Note: the PDK is modified. The flow below ran on ASAP7 with modified .lib files, in which the cells' delays, pin capacitances and power were randomly rescaled. The results are therefore not those of the original ASAP7. The other PDK files (.lef, .gds, wire RC) are unchanged.

File: src/rtl/mem_access_pkg.sv
// Shared types for the memory-access stage: FSM states, optypes,
// register/word widths and small decode helpers.
package mem_access_pkg;

  localparam int XLEN      = 32;
  localparam int REG_IDX_W = 5;

  typedef enum logic [1:0] {
    MA_IDLE = 2'd0,
    MA_REQ  = 2'd1,
    MA_RESP = 2'd2
  } ma_state_e;

  typedef enum logic [1:0] {
    I_ALU   = 2'd0,
    I_LOAD  = 2'd1,
    I_STORE = 2'd2,
    I_ILL   = 2'd3
  } optype_e;

  function automatic optype_e op_decode(
    input logic ld,
    input logic st
  );
    optype_e t;
    t = I_ALU;
    if (ld && st)
      t = I_ILL;
    else if (ld)
      t = I_LOAD;
    else if (st)
      t = I_STORE;
    return t;
  endfunction

  function automatic logic misaligned(
    input logic [1:0] lo
  );
    return lo != 2'b00;
  endfunction

endpackage

File: src/rtl/mem_access.sv
// Memory stage LSU: ALU pass-through, LW/SW via req/gnt/rvalid, stall.
// Ports: ex_* in, stall, dmem_* handshake, wb_* out, err. Macro: MEM_ACCESS_ALIGN_CHECK_EN.
module mem_access
  import mem_access_pkg::*;
#(
  parameter int ADDR_W = 32,
  parameter int DATA_W = 32
) (
  input  logic              clk,
  input  logic              rst_n,
  input  logic              ex_valid,
  input  logic              ex_load_en,
  input  logic              ex_store_en,
  input  logic              ex_write_reg,
  input  logic [4:0]        ex_rd,
  input  logic [31:0]       ex_res,
  input  logic [31:0]       ex_store_data,
  output logic              stall,
  output logic              dmem_req,
  output logic              dmem_we,
  output logic [ADDR_W-1:0] dmem_addr,
  output logic [DATA_W-1:0] dmem_wdata,
  input  logic              dmem_gnt,
  input  logic              dmem_rvalid,
  input  logic [DATA_W-1:0] dmem_rdata,
  output logic              wb_valid,
  output logic              wb_we,
  output logic [4:0]        wb_rd,
  output logic [31:0]       wb_data,
  output logic              err
);

  ma_state_e              r_state;
  logic [ADDR_W-1:0]      r_addr;
  logic [DATA_W-1:0]      r_wdata;
  logic                   r_we;
  logic [REG_IDX_W-1:0]   r_rd;
  logic                   r_wb_valid;
  logic                   r_wb_we;
  logic [REG_IDX_W-1:0]   r_wb_rd;
  logic [XLEN-1:0]        r_wb_data;
  logic                   r_err;

  optype_e w_op;
  logic    w_mis;
  logic    w_alu;
  logic    w_ill;
  logic    w_bad;
  logic    w_mem;

  assign w_op = op_decode(ex_load_en, ex_store_en);

`ifdef MEM_ACCESS_ALIGN_CHECK_EN
  assign w_mis = misaligned(ex_res[1:0]);
`else
  assign w_mis = 1'b0;
`endif

  assign w_alu = ex_valid && (w_op == I_ALU);
  assign w_ill = ex_valid && (w_op == I_ILL);
  assign w_bad = ex_valid && w_mis &&
                 ((w_op == I_LOAD) || (w_op == I_STORE));
  assign w_mem = ex_valid && !w_mis &&
                 ((w_op == I_LOAD) || (w_op == I_STORE));

  always_ff @(posedge clk or negedge rst_n) begin
    if (!rst_n) begin
      r_state    <= MA_IDLE;
      r_addr     <= '0;
      r_wdata    <= '0;
      r_we       <= 1'b0;
      r_rd       <= '0;
      r_wb_valid <= 1'b0;
      r_wb_we    <= 1'b0;
      r_wb_rd    <= '0;
      r_wb_data  <= '0;
      r_err      <= 1'b0;
    end else begin
      r_wb_valid <= 1'b0;
      r_err      <= 1'b0;
      unique case (r_state)
        MA_IDLE: begin
          unique case (1'b1)
            w_alu: begin
              r_wb_valid <= 1'b1;
              r_wb_we    <= ex_write_reg;
              r_wb_rd    <= ex_rd;
              r_wb_data  <= ex_res;
            end
            w_ill, w_bad: begin
              r_err <= 1'b1;
            end
            w_mem: begin
              r_addr  <= ex_res[ADDR_W-1:0];
              r_wdata <= ex_store_data[DATA_W-1:0];
              r_we    <= (w_op == I_STORE);
              r_rd    <= ex_rd;
              r_state <= MA_REQ;
            end
            default: ;
          endcase
        end
        MA_REQ: begin
          if (dmem_gnt) begin
            if (r_we) begin
              // store completes on grant; rd/data keep last values
              r_wb_valid <= 1'b1;
              r_wb_we    <= 1'b0;
              r_state    <= MA_IDLE;
            end else begin
              r_state <= MA_RESP;
            end
          end
        end
        MA_RESP: begin
          if (dmem_rvalid) begin
            r_wb_valid <= 1'b1;
            r_wb_we    <= 1'b1;
            r_wb_rd    <= r_rd;
            r_wb_data  <= 32'(dmem_rdata);
            r_state    <= MA_IDLE;
          end
        end
        default: r_state <= MA_IDLE;
      endcase
    end
  end

  // decoded from state only, so reset drops them at once
  assign stall      = (r_state != MA_IDLE);
  assign dmem_req   = (r_state == MA_REQ);
  assign dmem_we    = r_we;
  assign dmem_addr  = r_addr;
  assign dmem_wdata = r_wdata;
  assign wb_valid   = r_wb_valid;
  assign wb_we      = r_wb_we;
  assign wb_rd      = r_wb_rd;
  assign wb_data    = r_wb_data;
  assign err        = r_err;

endmodule

File: config.mk
export PLATFORM = asap7
export DESIGN_NAME = mem_access
export DESIGN_NICKNAME = d
export VERILOG_FILES = /design/src/rtl/mem_access_pkg.sv /design/src/rtl/mem_access.sv
export SDC_FILE = /design/constraint.sdc
export NUM_CORES = 1
export LEC_CHECK = 0
export BC_NLDM_LIB_FILES = /design/modified/asap7sc7p5t_AO_RVT_FF_nldm_211120.lib /design/modified/asap7sc7p5t_INVBUF_RVT_FF_nldm_220122.lib /design/modified/asap7sc7p5t_OA_RVT_FF_nldm_211120.lib /design/modified/asap7sc7p5t_SIMPLE_RVT_FF_nldm_211120.lib /design/modified/asap7sc7p5t_SEQ_RVT_FF_nldm_220123.lib
export BUFFER_PORTS_ARGS = -buffer_cell BUFx2_ASAP7_75t_R
export CAP_MARGIN = 10
export CORE_MARGIN = 1
export CORE_UTILIZATION = 38
export CORNER = BC
export DETAILED_ROUTE_END_ITERATION = 7
export SYNTH_ARGS = -nofsm -noshare
export SYNTH_HDL_FRONTEND = slang
export SYNTH_SLANG_ARGS = --single-unit
File: constraint.sdc
# times in ps, capacitances in fF
create_clock -name clk -period 245 [get_ports clk]
set_clock_uncertainty 5 [all_clocks]
set_input_delay 36.75 -clock clk [delete_from_list [all_inputs] [get_ports clk]]
set_output_delay 36.75 -clock clk [all_outputs]
set_load 1 [all_outputs]
File: asap7_excerpts/config.mk
# Some lines of asap7/config.mk
# The design's config.mk overrides what is set with ?=.
export DONT_USE_CELLS          = *x1p*_ASAP7* *xp*_ASAP7*
export DONT_USE_CELLS          += SDF* ICG*
export IO_PLACER_H             ?= M4
export IO_PLACER_V             ?= M5
export PLACE_DENSITY ?= 0.60
export MIN_ROUTING_LAYER       ?= M2
export MIN_CLK_ROUTING_LAYER   ?= M4
export MAX_ROUTING_LAYER       ?= M7
File: asap7_excerpts/tech.lef
# Some lines of asap7/lef/asap7_tech_1x_201209.lef
LAYER M2
  TYPE ROUTING ;
  DIRECTION HORIZONTAL ;
  WIDTH 0.018 ;
  PITCH 0.045 0.036 ;
END M2
LAYER M3
  TYPE ROUTING ;
  DIRECTION VERTICAL ;
  PITCH 0.036 ;
  WIDTH 0.018 ;
END M3
LAYER M4
  TYPE ROUTING ;
  DIRECTION HORIZONTAL ;
  PITCH 0.048 ;
  WIDTH 0.024 ;
END M4
LAYER M5
  TYPE ROUTING ;
  DIRECTION VERTICAL ;
  PITCH 0.048 ;
  WIDTH 0.024 ;
END M5
LAYER M6
  TYPE ROUTING ;
  DIRECTION HORIZONTAL ;
  PITCH 0.064 ;
  WIDTH 0.032 ;
END M6
LAYER M7
  TYPE ROUTING ;
  DIRECTION VERTICAL ;
  PITCH 0.064 ;
  WIDTH 0.032 ;
  TYPE ROUTING ;
  DIRECTION VERTICAL ;
END M7
# Some lines of asap7/lef/asap7sc7p5t_28_R_1x_220121a.lef
SITE asap7sc7p5t
  CLASS CORE ;
  SIZE 0.054 BY 0.270 ;
END asap7sc7p5t
File: asap7_excerpts/setRC.tcl
# Some lines of asap7/setRC.tcl
# kohm/um and fF/um, for estimates until the routed wires are extracted.
set_layer_rc -layer M2 -resistance 4.62311E-02 -capacitance 1.84542E-01
set_layer_rc -layer M3 -resistance 3.63251E-02 -capacitance 1.53955E-01
set_layer_rc -layer M4 -resistance 2.03083E-02 -capacitance 1.89434E-01
set_layer_rc -layer M5 -resistance 1.93005E-02 -capacitance 1.71593E-01
set_layer_rc -layer M6 -resistance 1.18619E-02 -capacitance 1.76146E-01
set_layer_rc -layer M7 -resistance 1.25311E-02 -capacitance 1.47030E-01
set_wire_rc -signal -resistance 3.23151E-02 -capacitance 1.73323E-01
set_wire_rc -clock -resistance 5.13971E-02 -capacitance 1.44549E-01
File: asap7_excerpts/modified/cells.lib
/* modified .lib: these are not the original PDK's values */
/* An excerpt, not the whole library; the values are the modified ones that the flow read. It holds,
   for a selection of cell families, the type with the most total area after synthesis of run 1. It
   also covers part of the worst setup path after layout of run 1. Some of that path's arcs have
   their delay table, with only the index points near the path's slews and loads. Where several
   tables fit an arc's edges, the slowest sets its delay; tables that set no delay on this path are
   left out. Further tables are examples, with their first few index points only. All files have the
   units and conditions of the first. Everything else is left out. */
/* /design/modified/asap7sc7p5t_AO_RVT_FF_nldm_211120.lib (modified) */
library (asap7sc7p5t_AO_RVT_FF_nldm_211120) {
  delay_model : table_lookup;
  capacitive_load_unit (1,ff);
  leakage_power_unit : "1pW";
  time_unit : "1ps";
  voltage_unit : "1V";
  nom_voltage : 0.77;
  lu_table_template (delay_template_7x7_x1) {
    variable_1 : input_net_transition;
    variable_2 : total_output_net_capacitance;
  }
  power_lut_template (power_template_7x7_x1) {
    variable_1 : input_transition_time;
    variable_2 : total_output_net_capacitance;
  }
  cell (AO21x1_ASAP7_75t_R) {
    area : 0.08748;
    leakage_power () {
      value : 73.8136;
    }
    pin (Y) {
      direction : output;
      function : "(A1 * A2) + (B)";
      internal_power () {
        related_pin : "B";
        when : "(!A1 * !A2)";
        rise_power (power_template_7x7_x1) {
          index_1 ("5, 10, 20");
          index_2 ("0.72, 1.44, 2.88");
          values ( \
            "0.0984048, 0.103034, 0.107049", \
            "0.0936798, 0.0974892, 0.101645", \
            "0.0909132, 0.0943663, 0.0987547" \
          );
        }
      }
    }
    pin (A1) {
      direction : input;
      capacitance : 0.502206;
    }
    pin (A2) {
      direction : input;
      capacitance : 0.51368;
    }
    pin (B) {
      direction : input;
      capacitance : 0.513915;
    }
  }
  cell (AO221x1_ASAP7_75t_R) {
    area : 0.1458;
    pin (Y) {
      direction : output;
      function : "(A1 * A2) + (B1 * B2) + (C)";
      timing () {
        related_pin : "A2";
        timing_sense : positive_unate;
        timing_type : combinational;
        when : "(A1 * !B1 * !B2 * !C)";
        cell_rise (delay_template_7x7_x1) {
          index_1 ("10, 20, 40");
          index_2 ("0.72, 1.44");
          values ( \
            "31.6615, 35.5828", \
            "34.6279, 38.5361", \
            "39.6923, 43.6688" \
          );
        }
      }
    }
    pin (A1) {
      direction : input;
      capacitance : 0.424762;
    }
    pin (A2) {
      direction : input;
      capacitance : 0.397072;
    }
    pin (B1) {
      direction : input;
      capacitance : 0.462052;
    }
    pin (B2) {
      direction : input;
      capacitance : 0.435445;
    }
    pin (C) {
      direction : input;
      capacitance : 0.432874;
    }
  }
}
/* /design/modified/asap7sc7p5t_INVBUF_RVT_FF_nldm_220122.lib (modified) */
library (asap7sc7p5t_INVBUF_RVT_FF_nldm_211120) {
  lu_table_template (delay_template_7x7_x1) {
    variable_1 : input_net_transition;
    variable_2 : total_output_net_capacitance;
  }
  cell (BUFx2_ASAP7_75t_R) {
    area : 0.0729;
    leakage_power () {
      value : 159.171;
    }
    pin (Y) {
      direction : output;
      function : "A";
    }
    pin (A) {
      direction : input;
      capacitance : 0.594353;
    }
  }
  cell (BUFx3_ASAP7_75t_R) {
    area : 0.08748;
    pin (Y) {
      direction : output;
      function : "A";
      timing () {
        related_pin : "A";
        timing_sense : positive_unate;
        timing_type : combinational;
        cell_rise (delay_template_7x7_x1) {
          index_1 ("20, 40");
          index_2 ("11.52, 23.04");
          values ( \
            "25.9151, 36.3054", \
            "29.7111, 40.0553" \
          );
        }
      }
    }
    pin (A) {
      direction : input;
      capacitance : 0.714318;
    }
  }
  cell (INVx1_ASAP7_75t_R) {
    area : 0.04374;
    leakage_power () {
      value : 42.0749;
    }
    pin (Y) {
      direction : output;
      function : "!A";
    }
    pin (A) {
      direction : input;
      capacitance : 0.499113;
    }
  }
  cell (INVx2_ASAP7_75t_R) {
    area : 0.05832;
    pin (Y) {
      direction : output;
      function : "!A";
      timing () {
        related_pin : "A";
        timing_sense : negative_unate;
        timing_type : combinational;
        cell_fall (delay_template_7x7_x1) {
          index_1 ("40, 80");
          index_2 ("2.88, 5.76, 11.52");
          values ( \
            "15.4059, 22.4192, 32.9211", \
            "19.458, 28.7792, 43.1344" \
          );
        }
      }
    }
    pin (A) {
      direction : input;
      capacitance : 0.963928;
    }
  }
}
/* /design/modified/asap7sc7p5t_OA_RVT_FF_nldm_211120.lib (modified) */
library (asap7sc7p5t_OA_RVT_FF_nldm_211120) {
  lu_table_template (delay_template_7x7_x1) {
    variable_1 : input_net_transition;
    variable_2 : total_output_net_capacitance;
  }
  cell (OA21x2_ASAP7_75t_R) {
    area : 0.10206;
    leakage_power () {
      value : 124.313;
    }
    pin (Y) {
      direction : output;
      function : "(A1 * B) + (A2 * B)";
      timing () {
        related_pin : "B";
        timing_sense : positive_unate;
        timing_type : combinational;
        when : "(A1 * !A2)";
        cell_rise (delay_template_7x7_x1) {
          index_1 ("5, 10, 20, 40");
          index_2 ("1.44, 2.88, 5.76");
          values ( \
            "23.6821, 27.4064, 33.7993", \
            "25.0225, 28.7445, 35.1378", \
            "27.6401, 31.3569, 37.7553", \
            "31.701, 35.5146, 42.0084" \
          );
        }
      }
    }
    pin (A1) {
      direction : input;
      capacitance : 0.550338;
    }
    pin (A2) {
      direction : input;
      capacitance : 0.577156;
    }
    pin (B) {
      direction : input;
      capacitance : 0.566326;
    }
  }
}
/* /design/modified/asap7sc7p5t_SIMPLE_RVT_FF_nldm_211120.lib (modified) */
library (asap7sc7p5t_SIMPLE_RVT_FF_nldm_250407) {
  lu_table_template (delay_template_7x7) {
    variable_1 : input_net_transition;
    variable_2 : total_output_net_capacitance;
  }
  power_lut_template (power_template_7x7) {
    variable_1 : input_transition_time;
    variable_2 : total_output_net_capacitance;
  }
  cell (AND3x1_ASAP7_75t_R) {
    area : 0.08748;
    cell_leakage_power : 101.237;
    leakage_power () {
      value : 101.237;
    }
    pin (Y) {
      direction : output;
      function : "(A * B * C)";
      timing () {
        related_pin : "A";
        timing_sense : positive_unate;
        timing_type : combinational;
        cell_rise (delay_template_7x7) {
          index_1 ("5, 10");
          index_2 ("0.72, 1.44");
          values ( \
            "19.8827, 23.1141", \
            "21.4677, 24.6812" \
          );
        }
      }
      internal_power () {
        related_pin : "C";
        rise_power (power_template_7x7) {
          index_1 ("5, 10");
          index_2 ("0.72, 1.44");
          values ( \
            "0.239003, 0.245493", \
            "0.231955, 0.238376" \
          );
        }
      }
    }
    pin (A) {
      direction : input;
      capacitance : 0.685988;
    }
    pin (B) {
      direction : input;
      capacitance : 0.643069;
    }
    pin (C) {
      direction : input;
      capacitance : 0.677688;
    }
  }
  cell (MAJx2_ASAP7_75t_R) {
    area : 0.13122;
    cell_leakage_power : 172.098;
    leakage_power () {
      value : 172.098;
    }
    pin (Y) {
      direction : output;
      function : "(A * B) + (A * C) + (B * C)";
      timing () {
        related_pin : "A";
        timing_sense : positive_unate;
        timing_type : combinational;
        cell_rise (delay_template_7x7) {
          index_1 ("5, 10");
          index_2 ("1.44, 2.88");
          values ( \
            "24.114, 27.8447", \
            "26.2097, 29.9347" \
          );
        }
      }
    }
    pin (A) {
      direction : input;
      capacitance : 0.514869;
    }
    pin (B) {
      direction : input;
      capacitance : 0.975546;
    }
    pin (C) {
      direction : input;
      capacitance : 0.840107;
    }
  }
  cell (NAND2x1_ASAP7_75t_R) {
    area : 0.08748;
    cell_leakage_power : 96.3901;
    leakage_power () {
      value : 96.3901;
    }
    pin (Y) {
      direction : output;
      function : "(!A) + (!B)";
      timing () {
        related_pin : "A";
        timing_sense : negative_unate;
        timing_type : combinational;
        cell_rise (delay_template_7x7) {
          index_1 ("10, 20, 40");
          index_2 ("1.44, 2.88, 5.76");
          values ( \
            "16.9982, 22.8369, 34.2712", \
            "21.8894, 27.9584, 39.4133", \
            "29.1632, 37.0708, 49.9001" \
          );
        }
      }
    }
    pin (A) {
      direction : input;
      capacitance : 0.798445;
    }
    pin (B) {
      direction : input;
      capacitance : 0.799607;
    }
  }
  cell (OR3x1_ASAP7_75t_R) {
    area : 0.08748;
    cell_leakage_power : 118.675;
    leakage_power () {
      value : 118.675;
    }
    pin (Y) {
      direction : output;
      function : "(A) + (B) + (C)";
      timing () {
        related_pin : "A";
        timing_sense : positive_unate;
        timing_type : combinational;
        cell_rise (delay_template_7x7) {
          index_1 ("5, 10");
          index_2 ("0.72, 1.44");
          values ( \
            "9.78582, 11.8248", \
            "11.1644, 13.2059" \
          );
        }
      }
    }
    pin (A) {
      direction : input;
      capacitance : 0.529493;
    }
    pin (B) {
      direction : input;
      capacitance : 0.496681;
    }
    pin (C) {
      direction : input;
      capacitance : 0.523477;
    }
  }
  cell (TIEHIx1_ASAP7_75t_R) {
    area : 0.04374;
    cell_leakage_power : 0.778361;
    leakage_power () {
      value : 0.778361;
    }
    pin (H) {
      direction : output;
      function : "1";
    }
  }
  cell (XOR2x2_ASAP7_75t_R) {
    area : 0.16038;
    cell_leakage_power : 152.988;
    leakage_power () {
      value : 152.988;
    }
    pin (Y) {
      direction : output;
      function : "(A * !B) + (!A * B)";
      timing () {
        related_pin : "A";
        timing_sense : non_unate;
        timing_type : combinational;
        cell_rise (delay_template_7x7) {
          index_1 ("5, 10");
          index_2 ("1.44, 2.88, 5.76");
          values ( \
            "31.9204, 35.4929, 41.5742", \
            "33.948, 37.5262, 43.6064" \
          );
        }
      }
    }
    pin (A) {
      direction : input;
      capacitance : 0.826536;
    }
    pin (B) {
      direction : input;
      capacitance : 0.897844;
    }
  }
}
/* /design/modified/asap7sc7p5t_SEQ_RVT_FF_nldm_220123.lib (modified) */
library (asap7sc7p5t_SEQ_RVT_FF_nldm_220123) {
  lu_table_template (delay_template_7x7) {
    variable_1 : input_net_transition;
    variable_2 : total_output_net_capacitance;
  }
  power_lut_template (passive_power_template_7x1) {
    variable_1 : input_transition_time;
  }
  cell (DFFASRHQNx1_ASAP7_75t_R) {
    area : 0.37908;
    leakage_power () {
      value : 226.898;
    }
    pin (QN) {
      direction : output;
      function : "IQN";
      timing () {
        related_pin : "CLK";
        timing_sense : non_unate;
        timing_type : rising_edge;
        cell_rise (delay_template_7x7) {
          index_1 ("20, 40");
          index_2 ("2.88, 5.76");
          values ( \
            "68.2305, 81.2971", \
            "73.5337, 86.5994" \
          );
        }
      }
    }
    pin (CLK) {
      direction : input;
      capacitance : 0.543404;
      internal_power () {
        when : "(!D * !RESETN * !SETN * !QN)";
        rise_power (passive_power_template_7x1) {
          index_1 ("5, 10");
          values ( \
            "0.26091, 0.257135" \
          );
        }
      }
    }
    pin (D) {
      direction : input;
      capacitance : 0.673303;
    }
    pin (RESETN) {
      direction : input;
      capacitance : 0.867142;
    }
    pin (SETN) {
      direction : input;
      capacitance : 1.25762;
    }
    ff (IQN,IQNN) {
      clear : "!SETN";
      clocked_on : "CLK";
      next_state : "!D";
      preset : "!RESETN";
    }
  }
}
# results with the modified .lib
# --- Cells and area after synthesis of run 1, for the excerpt's cell types ---
synth_cell_usage:
  columns: ["lib_cell", "count", "total_area_um2"]
  rows:
  - ["DFFASRHQNx1", 112, 42.457]
  - ["AO21x1", 98, 8.573]
  - ["AND3x1", 69, 6.036]
  - ["AO221x1", 37, 5.395]
  - ["INVx1", 115, 5.030]
  - ["OA21x2", 39, 3.980]
  - ["BUFx2", 51, 3.718]
  - ["OR3x1", 37, 3.237]
  - ["BUFx3", 5, 0.437]
  - ["NAND2x1", 2, 0.175]
  - ["XOR2x2", 1, 0.160]
  - ["MAJx2", 1, 0.131]
  - ["INVx2", 1, 0.058]
  - ["TIEHIx1", 1, 0.044]
  - ["types not in the excerpt (9)", 24, 2.654]
  - ["all cells", 593, 82.085]

# --- Slew, load and delay along the final worst setup path of run 1 ---
# Extracted parasitics: loads include the wires, and delays are computed at the effective capacitance, not at the whole load.
layout_path_start:
  path_kind: "flip-flop to flip-flop"
  launch_clock_arrival_ps: 50.8
layout_arcs:
  columns: ["lib_cell", "pins", "edge_in_out", "input_wire_delay_ps", "in_slew_ps", "fanout", "load_fF", "arc_delay_ps", "out_arrival_ps"]
  rows:
  - ["DFFASRHQNx1", "CLK -> QN", "rise -> rise", 0.0, 24.5, 4, 3.89, 73.9, 124.7]
  - ["INVx2", "A -> Y", "rise -> fall", 0.1, 45.9, 4, 2.96, 16.1, 140.9]
  - ["NAND2x1", "A -> Y", "fall -> rise", 0.2, 20.7, 3, 2.61, 27.1, 168.1]
  - ["BUFx3", "A -> Y", "rise -> rise", 0.1, 33.7, 25, 15.17, 30.4, 198.7]
  - ["AO221x1", "A2 -> Y", "rise -> rise", 3.3, 37.5, 1, 0.77, 39.3, 241.3]
  - ["OA21x2", "B -> Y", "rise -> rise", 0.1, 15.9, 1, 0.82, 25.0, 266.3]
layout_capture:
  arrival_time_ps: 266.4
  required_time_ps: 275.3
  path_slack_ps: 8.9

# results with the modified .lib
==> run summary, run 1 <==
RUN STATUS
-----------------------------------------------------------------------------------------------
Result of the run                                                                  finished, final reports clean

ROUTING
-----------------------------------------------------------------------------------------------
Wire length on M2                                                                        819 um
Detail Route M4 WL                                                                       282 um
Number of routed nets with antenna violations                                                 0
M3 wire length                                                                          1000 um
Number of iterations in the first detailed-routing pass                                       4
Final wirelength                                                                        2207 um
Vias                                                                                      6,891
Post-DR wirelength/cell                                                                2.098 um
Routed vias/inst                                                                          6.550
Number of design-rule violations left by the first detailed-router iteration                204
Remaining DRCs                                                                                0

CELLS AND AREA
-----------------------------------------------------------------------------------------------
Fraction of layout cells with a size suffix above 1                                      37.50%
Antenna Diode Count                                                                           0
Final Net Count                                                                           1,048
Layout overhead on the synthesized area                                                  32.97%
Final design area excluding fillers                                                   109.1 um2
Fill count                                                                                1,210
Register area                                                                         42.46 um2
Area occupied by multi-input gates                                                    30.24 um2

WORST SETUP PATH
-----------------------------------------------------------------------------------------------
Largest fanout on the critical path                                                          25
Kind of end point of the critical path                                                 register
Crit path launch                                                                     r_state[1]
Worst reg-to-reg setup slack                                                               9 ps
FF-to-FF path depth                                                                           5
Reg-to-Reg Start                                                                     r_state[1]
Arrival time reported for the critical path endpoint                                     266 ps
Critical Setup Path Class                                                          register to register
CP startpoint kind                                                                     register
Endpoint of the worst register-to-register path                                     wb_data[12]
Termination of the worst setup path                                                 wb_data[12]
Critical Path RT                                                                         275 ps

PWR
-----------------------------------------------------------------------------------------------
Cell Int Power                                                                         1.696 mW
Gate power share                                                                          50.7%
Net switching power of the design                                                      1.006 mW
Switching portion of total power                                                         37.23%
Sequential power share                                                                    35.3%
Overall power of the completed layout                                                  2.702 mW
PwrDens                                                                            24,750 nW/um2
P_leak                                                                                 69.24 nW
Worst vdd ir                                                                         0.006262 V
Share of power burned in the clock network                                                14.0%

STA
-----------------------------------------------------------------------------------------------
Transition time at the pin with the least slew margin                                  104.3 ps
Crit path time final                                                                   236.1 ps
RSZ-0062 raised after global routing                                                         no
Count of final hold-check violations                                                          0
Final worst-path setup slack                                                           8.899 ps
Slew headroom                                                                            67.41%
Highest clock rate                                                                     4235 MHz
Setup Viol. Count Final                                                                       0
Tcrit/Tclk final                                                                         96.37%
Fin Setup TNS                                                                              0 ps
Hold WS                                                                                2.321 ps
Final number of max-transition violations                                                     0

CTS
-----------------------------------------------------------------------------------------------
TritonCTS clock tree                                                                      built
Clock network latency to the later pin of the worst-skew pair                             51 ps
Clock input transition at the sequential cells of the worst setup and hold paths          24 ps
Maximum buffer depth of the clock tree                                                        2
Root Buffer Master                                                                 BUFx4_ASAP7_75t_R
# H-tree levels                                                                               3
CTS buffer count                                                                              9
Number of clock sinks seen by CTS                                                           112

SYNTHESIS
-----------------------------------------------------------------------------------------------
Synthesized netlist cell count                                                              593
Synthesized area divided by synthesized cell count                                   0.1384 um2
Cell with the most instances after synthesis                                       INVx1_ASAP7_75t_R
Most instantiated cells after synthesis                                            115 x INVx1_ASAP7_75t_R, 112 x DFFASRHQNx1_ASAP7_75t_R, 98 x AO21x1_ASAP7_75t_R
Dominant synthesized flop cell                                                     DFFASRHQNx1_ASAP7_75t_R
Post-synthesis async set-or-reset flop share                                             100.0%
Share of the synthesized area in the top cell type                                       51.72%
Cell area after synthesis                                                             82.09 um2
Post-synthesis cell type count                                                               23
Synth top area cells                                                               DFFASRHQNx1_ASAP7_75t_R 52%, AO21x1_ASAP7_75t_R 10%, AND3x1_ASAP7_75t_R 7.4%
Seq cells post-synth                                                                        112
Sequential area share after synthesis                                                    51.72%
Yosys warning count                                                                           1
Library cell with the largest summed area after synthesis                          DFFASRHQNx1_ASAP7_75t_R

FLOW RUN
-----------------------------------------------------------------------------------------------
Number of maximum-capacitance constraint violations                                           0

GLOBAL ROUTE
-----------------------------------------------------------------------------------------------
Pin count of the biggest net entering global routing                                         49
Vias in the first global route                                                            6,324
GRT Overall Usage                                                                        9.387%
Global-route wire length before repair                                                  3340 um
Total grt overflow                                                                            0

WORST HOLD PATH
-----------------------------------------------------------------------------------------------
Path class of the lowest-slack min-delay path                                      primary input to register
Min-delay src                                                                      ex_store_data[24]

FLOORPLANNING
-----------------------------------------------------------------------------------------------
Die ar.                                                                               278.8 um2
Core Box Area                                                                         213.4 um2
Num rows                                                                                     54
Top-Level Pins                                                                              216
Initial Util                                                                             38.47%
DIE HEIGHT                                                                             16.70 um
X dimension of the die                                                                 16.70 um

PLACE
-----------------------------------------------------------------------------------------------
# port buffers                                                                              215
DP Wirelength                                                                           1619 um
Last weighted congestion value of the routability-driven placer                          0.5612
Placement Setup Slack                                                                  18.25 ps
Cell area reported after detailed placement                                           104.6 um2

==> sequential cells by signal, summed over array words and instances (netlist names) <==
register,cells
dmem_addr,32
dmem_wdata,32
dmem_we,1
err,1
r_rd,5
r_state,2
wb_data,32
wb_rd,5
wb_valid,1
wb_we,1
==> power by group through the flow <==
stage | registers [mW] | clock network [mW] | logic [mW]
finish | 0.954 | 0.378 | 1.37
global route | 0.968 | 0.400 | 1.45
CTS | 0.954 | 0.382 | 1.38
detailed placement | 0.972 | 0 | 1.35
global placement | 0.969 | 0 | 1.36
floorplan | 0.964 | 0 | 0.822
==> repair_timing <==
item / 4_1_cts / 5_1_grt
setup buffers: 2 / 0
hold buffers: 23 / 11
endpoints found under the setup margin: 1 / 2
endpoints found under the hold margin: 55 / 11
resized for setup: 0 / 3
==> kinds of logic after synthesis <==
group	share of synthesized area [%]
AO/OA/AOI/OAI	24.14
buffers and inverters	11.40
AND/OR/NAND/NOR	12.33
flip-flops	51.72
XOR/XNOR	0.1954
adder cells (fa/ha/maj)	0.1599
other	0.05329
==> worst max-delay path, stage by stage, from the launching register on <==
cell                     delay (ps)
DFFASRHQNx1_ASAP7_75t_R          74
INVx2_ASAP7_75t_R                16
NAND2x1_ASAP7_75t_R              27
BUFx3_ASAP7_75t_R                30
AO221x1_ASAP7_75t_R              39
OA21x2_ASAP7_75t_R               25
==> per-stage QoR <==
| stage | util [%] | cells |
|---|---|---|
| global placement | 49.04 | 1000 |
| finish | 51.15 | 1052 |
| detailed placement | 49.04 | 1000 |
| global route | 51.15 | 1052 |
| floorplan | - | 704 |
| CTS | 50.75 | 1041 |
==> worst min-delay path by stage <==
| stage | endpoint | slack [ps] | cells past startpoint |
|---|---|---|---|
| after floorplan | dmem_addr[0] | 9 | 0 |
| after global placement | dmem_addr[13] | 39 | 1 |
| after CTS | dmem_wdata[16] | 0.1 | 3 |
| after global routing | dmem_addr[30] | 0.01 | 3 |
| after detailed placement | dmem_addr[14] | 39 | 1 |
| final | dmem_wdata[24] | 2 | 3 |
==> final cells by class <==
| class | count | share of cell area [%] |
|---|---|---|
| clock inverter | 5 | 0.6011 |
| multi-input combinational | 307 | 27.71 |
| clock buffer | 11 | 1.055 |
| inverter | 116 | 4.675 |
| sequential | 112 | 38.90 |
| tap | 108 | 2.885 |
| timing repair buffer | 281 | 19.69 |
| tie | 112 | 4.488 |
==> per-layer routing <==
metal	vias to the layer above	share of wire, %	GRT usage, %
M1	2571	-	-
M7	-	0	0
M5	0	4.8	3.341
M3	520	45	17.58
M4	130	13	4.426
M2	3670	37	21.11
M6	0	0	0
==> placed cells by master (no fill, tap or decap), types with 10 or more instances in the layout <==
cell type,n
DFFASRHQNx1_ASAP7_75t_R,112
OR3x1_ASAP7_75t_R,37
AO221x1_ASAP7_75t_R,37
TIEHIx1_ASAP7_75t_R,112
AO21x1_ASAP7_75t_R,98
BUFx3_ASAP7_75t_R,24
AO21x2_ASAP7_75t_R,10
INVx1_ASAP7_75t_R,115
OA21x2_ASAP7_75t_R,39
AND3x1_ASAP7_75t_R,68
BUFx2_ASAP7_75t_R,248
(Power assumes the default switching activity.)
==> run 2, diff against run 1 <==
--- a/config.mk
+++ b/config.mk
@@ -9,9 +9,10 @@
 export BUFFER_PORTS_ARGS = -buffer_cell BUFx2_ASAP7_75t_R
 export CAP_MARGIN = 10
 export CORE_MARGIN = 1
-export CORE_UTILIZATION = 38
+export CORE_UTILIZATION = 35
 export CORNER = BC
 export DETAILED_ROUTE_END_ITERATION = 7
+export RECOVER_POWER = 100
 export SYNTH_ARGS = -nofsm -noshare
 export SYNTH_HDL_FRONTEND = slang
 export SYNTH_SLANG_ARGS = --single-unit
# results with the modified .lib
==> run summary, run 2 (synthesis gave the netlist of run 1 again) <==
WORST SETUP PATH
-----------------------------------------------------------------------------------------------
Largest fanout on the critical path                                                          22   -12%
Crit path launch                                                                     r_state[1]
CP startpoint kind                                                                     register
Critical Setup Path Class                                                          register to register
Worst reg-to-reg setup slack                                                               7 ps   about the same
Critical Path RT                                                                         275 ps   about the same
Reg-to-Reg Start                                                                     r_state[1]
Arrival time reported for the critical path endpoint                                     268 ps   about the same
Kind of end point of the critical path                                                 register
FF-to-FF path depth                                                                           6   +1
Endpoint of the worst register-to-register path                                     wb_data[21]
Cell breakdown of the critical path                                                BUFx2 > INVx2 > BUFx2 > AO21x1 > AO221x1 > OA21x2
Slowest stage delay, CP                                                                   64 ps   -10 ps
Worst path slowest cell                                                            DFFASRHQNx1_ASAP7_75t_R
Most used cell, CP                                                                 BUFx2_ASAP7_75t_R

STA
-----------------------------------------------------------------------------------------------
Transition time at the pin with the least slew margin                                  157.6 ps   +53.25 ps
RSZ-0062 raised after global routing                                                         no
Tcrit/Tclk final                                                                         96.98%   +0.61 points
Final number of max-transition violations                                                     0   unchanged
Final worst-path setup slack                                                           7.410 ps   -1.489 ps
Setup Viol. Count Final                                                                       0   unchanged
Slew headroom                                                                            50.76%   -17 points
Count of final hold-check violations                                                          0   unchanged
Hold WS                                                                                2.815 ps   +0.4938 ps
Highest clock rate                                                                     4209 MHz   -0.63%
Crit path time final                                                                   237.6 ps   +1.489 ps

PWR
-----------------------------------------------------------------------------------------------
PwrDens                                                                            25,230 nW/um2   +1.9%
Worst vdd ir                                                                         0.006127 V   -2.2%
Gate power share                                                                          49.6%   -1.1 points
Net switching power of the design                                                      1.020 mW   +1.4%
Share of power burned in the clock network                                                16.1%   +2.1 points
Switching portion of total power                                                         36.70%   -0.53 points
Overall power of the completed layout                                                  2.780 mW   +2.9%
P_leak                                                                                 70.86 nW   +2.3%
Sequential power share                                                                    34.4%   -0.9 points
Cell Int Power                                                                         1.760 mW   +3.8%

ROUTING
-----------------------------------------------------------------------------------------------
Number of routed nets with antenna violations                                                 0   unchanged
Post-DR wirelength/cell                                                                2.148 um   +2.4%
Routed vias/inst                                                                          6.640   +1.4%
Wire length on M2                                                                        820 um   +0.12%
Number of iterations in the first detailed-routing pass                                       4   unchanged
Number of design-rule violations left by the first detailed-router iteration                203   -0.49%
M3 wire length                                                                          1061 um   +6.1%
Remaining DRCs                                                                                0   unchanged
Detail Route M4 WL                                                                       298 um   +5.7%
Final wirelength                                                                        2285 um   +3.5%
Highest signal layer in the routed design                                                    M5
Vias                                                                                      7,065   +2.5%

CELLS AND AREA
-----------------------------------------------------------------------------------------------
Fraction of layout cells with a size suffix above 1                                      38.24%   +0.74 points
Final Net Count                                                                           1,056   +0.76%
Fill count                                                                                1,307   +8.0%
Antenna Diode Count                                                                           0   unchanged
Layout overhead on the synthesized area                                                  34.25%
Most frequent cells in the layout                                                  264 x BUFx2_ASAP7_75t_R, 114 x INVx1_ASAP7_75t_R, 112 x DFFASRHQNx1_ASAP7_75t_R, 112 x TIEHIx1_ASAP7_75t_R, 98 x AO21x1_ASAP7_75t_R
Commonest non-fill, non-tap cell in the layout                                     BUFx2_ASAP7_75t_R

WORST HOLD PATH
-----------------------------------------------------------------------------------------------
Instance count along the most critical hold path                                              3   unchanged
Path class of the lowest-slack min-delay path                                      primary input to register
Min-delay src                                                                      ex_store_data[12]
Endpoint of the worst hold path                                                    dmem_wdata[12]

CTS
-----------------------------------------------------------------------------------------------
TritonCTS clock tree                                                                      built
Number of clock sinks seen by CTS                                                           112   unchanged
# H-tree levels                                                                               3   unchanged
Clock input transition at the sequential cells of the worst setup and hold paths          24 ps   about the same
Clock network latency to the later pin of the worst-skew pair                             51 ps   about the same
Maximum buffer depth of the clock tree                                                        2   unchanged
CTS buffer count                                                                              9   unchanged
Root Buffer Master                                                                 BUFx4_ASAP7_75t_R

FLOORPLANNING
-----------------------------------------------------------------------------------------------
Core Box Area                                                                         231.1 um2   +8.3%
Num rows                                                                                     56   +3.7%
X dimension of the die                                                                 17.31 um   +3.7%
DIE HEIGHT                                                                             17.31 um   +3.7%
Initial Util                                                                             35.52%   -2.9 points
Top-Level Pins                                                                              216   unchanged
Die ar.                                                                               299.8 um2   +7.5%

FLOW RUN
-----------------------------------------------------------------------------------------------
Number of maximum-capacitance constraint violations                                           0   unchanged

GLOBAL ROUTE
-----------------------------------------------------------------------------------------------
Pin count of the biggest net entering global routing                                         48   -2.0%
GRT Overall Usage                                                                        8.969%   -0.42 points
Global-route wire length before repair                                                  3427 um   +2.6%
Total grt overflow                                                                            0   unchanged
Vias in the first global route                                                            6,563   +3.8%

PLACE
-----------------------------------------------------------------------------------------------
DP Wirelength                                                                           1642 um   +1.4%
Last weighted congestion value of the routability-driven placer                          0.5517   -1.7%
Placement Setup Slack                                                                  18.85 ps   +0.6008 ps
# port buffers                                                                              215   unchanged

RUN STATUS
-----------------------------------------------------------------------------------------------
Result of the run                                                                  finished, final reports clean

run 2: cell count changes in the layout (fill, tap and decap cells not counted), sizes merged:
cell | before | now
BUF | 292 | 301
INV | 120 | 119
run 2: worst max-delay path: cells and delay by family (launching register included):
kind,cells,cell delay [ps]
buffers and inverters,3,64
DFF,1,64
AOI/OAI and AO/OA,3,80
run 2: worst max-delay path by stage:
| stage | end |
|---|---|
| after floorplan | wb_data[10] |
| after global placement | wb_we |
| after detailed placement | wb_we |
| after CTS | stall |
| after global routing | wb_data[21] |
| final | wb_data[21] |
run 2: layer usage:
| layer | track usage (%) | up-vias |
|---|---|---|
| M1 | - | 2587 |
| M6 | 0 | 0 |
| M7 | 0 | - |
| M2 | 19.69 | 3820 |
| M3 | 17.20 | 534 |
| M4 | 4.320 | 124 |
| M5 | 3.154 | 0 |
run 2: what timing repair did:
item | 4_1_cts | 5_1_grt
setup buffers | 2 | 2
endpoints found under the hold margin | 66 | 7
cloned | 1 | 0
setup endpoints to repair | 2 | 2
gates resized for setup | 2 | 2
hold buffers | 33 | 7
run 2: metrics by stage:
step	std cells	setup TNS (ps)	util, %	cell area (um2)
CTS	1055	-0.5126	47.46	109.7
floorplan	704	0	-	86.94
global placement	1003	0	45.32	104.7
detailed placement	1003	0	45.32	104.7
global route	1064	0	47.69	110.2
finish	1064	0	47.69	110.2
run 2: final cells by class:
cell class                 count  area (um2)  area share, %
clock buffer                  12       1.589          1.442
tie                          112       4.899          4.446
sequential                   112       42.46          38.53
timing repair buffer         289       21.90          19.87
tap                          112       3.266          2.964
multi-input combinational    307       30.30          27.49
clock inverter                 4      0.6853         0.6219
inverter                     116       5.103          4.631
run 2: power by group through the flow:
stage | registers (mW) | clock network, mW | logic (mW)
3_5_place_dp | 0.973 | 0 | 1.35
3_3_place_gp | 0.970 | 0 | 1.35
4_1_cts | 0.956 | 0.454 | 1.38
2_1_floorplan | 0.964 | 0 | 0.822
5_1_grt | 0.968 | 0.470 | 1.46
6_report | 0.955 | 0.447 | 1.38
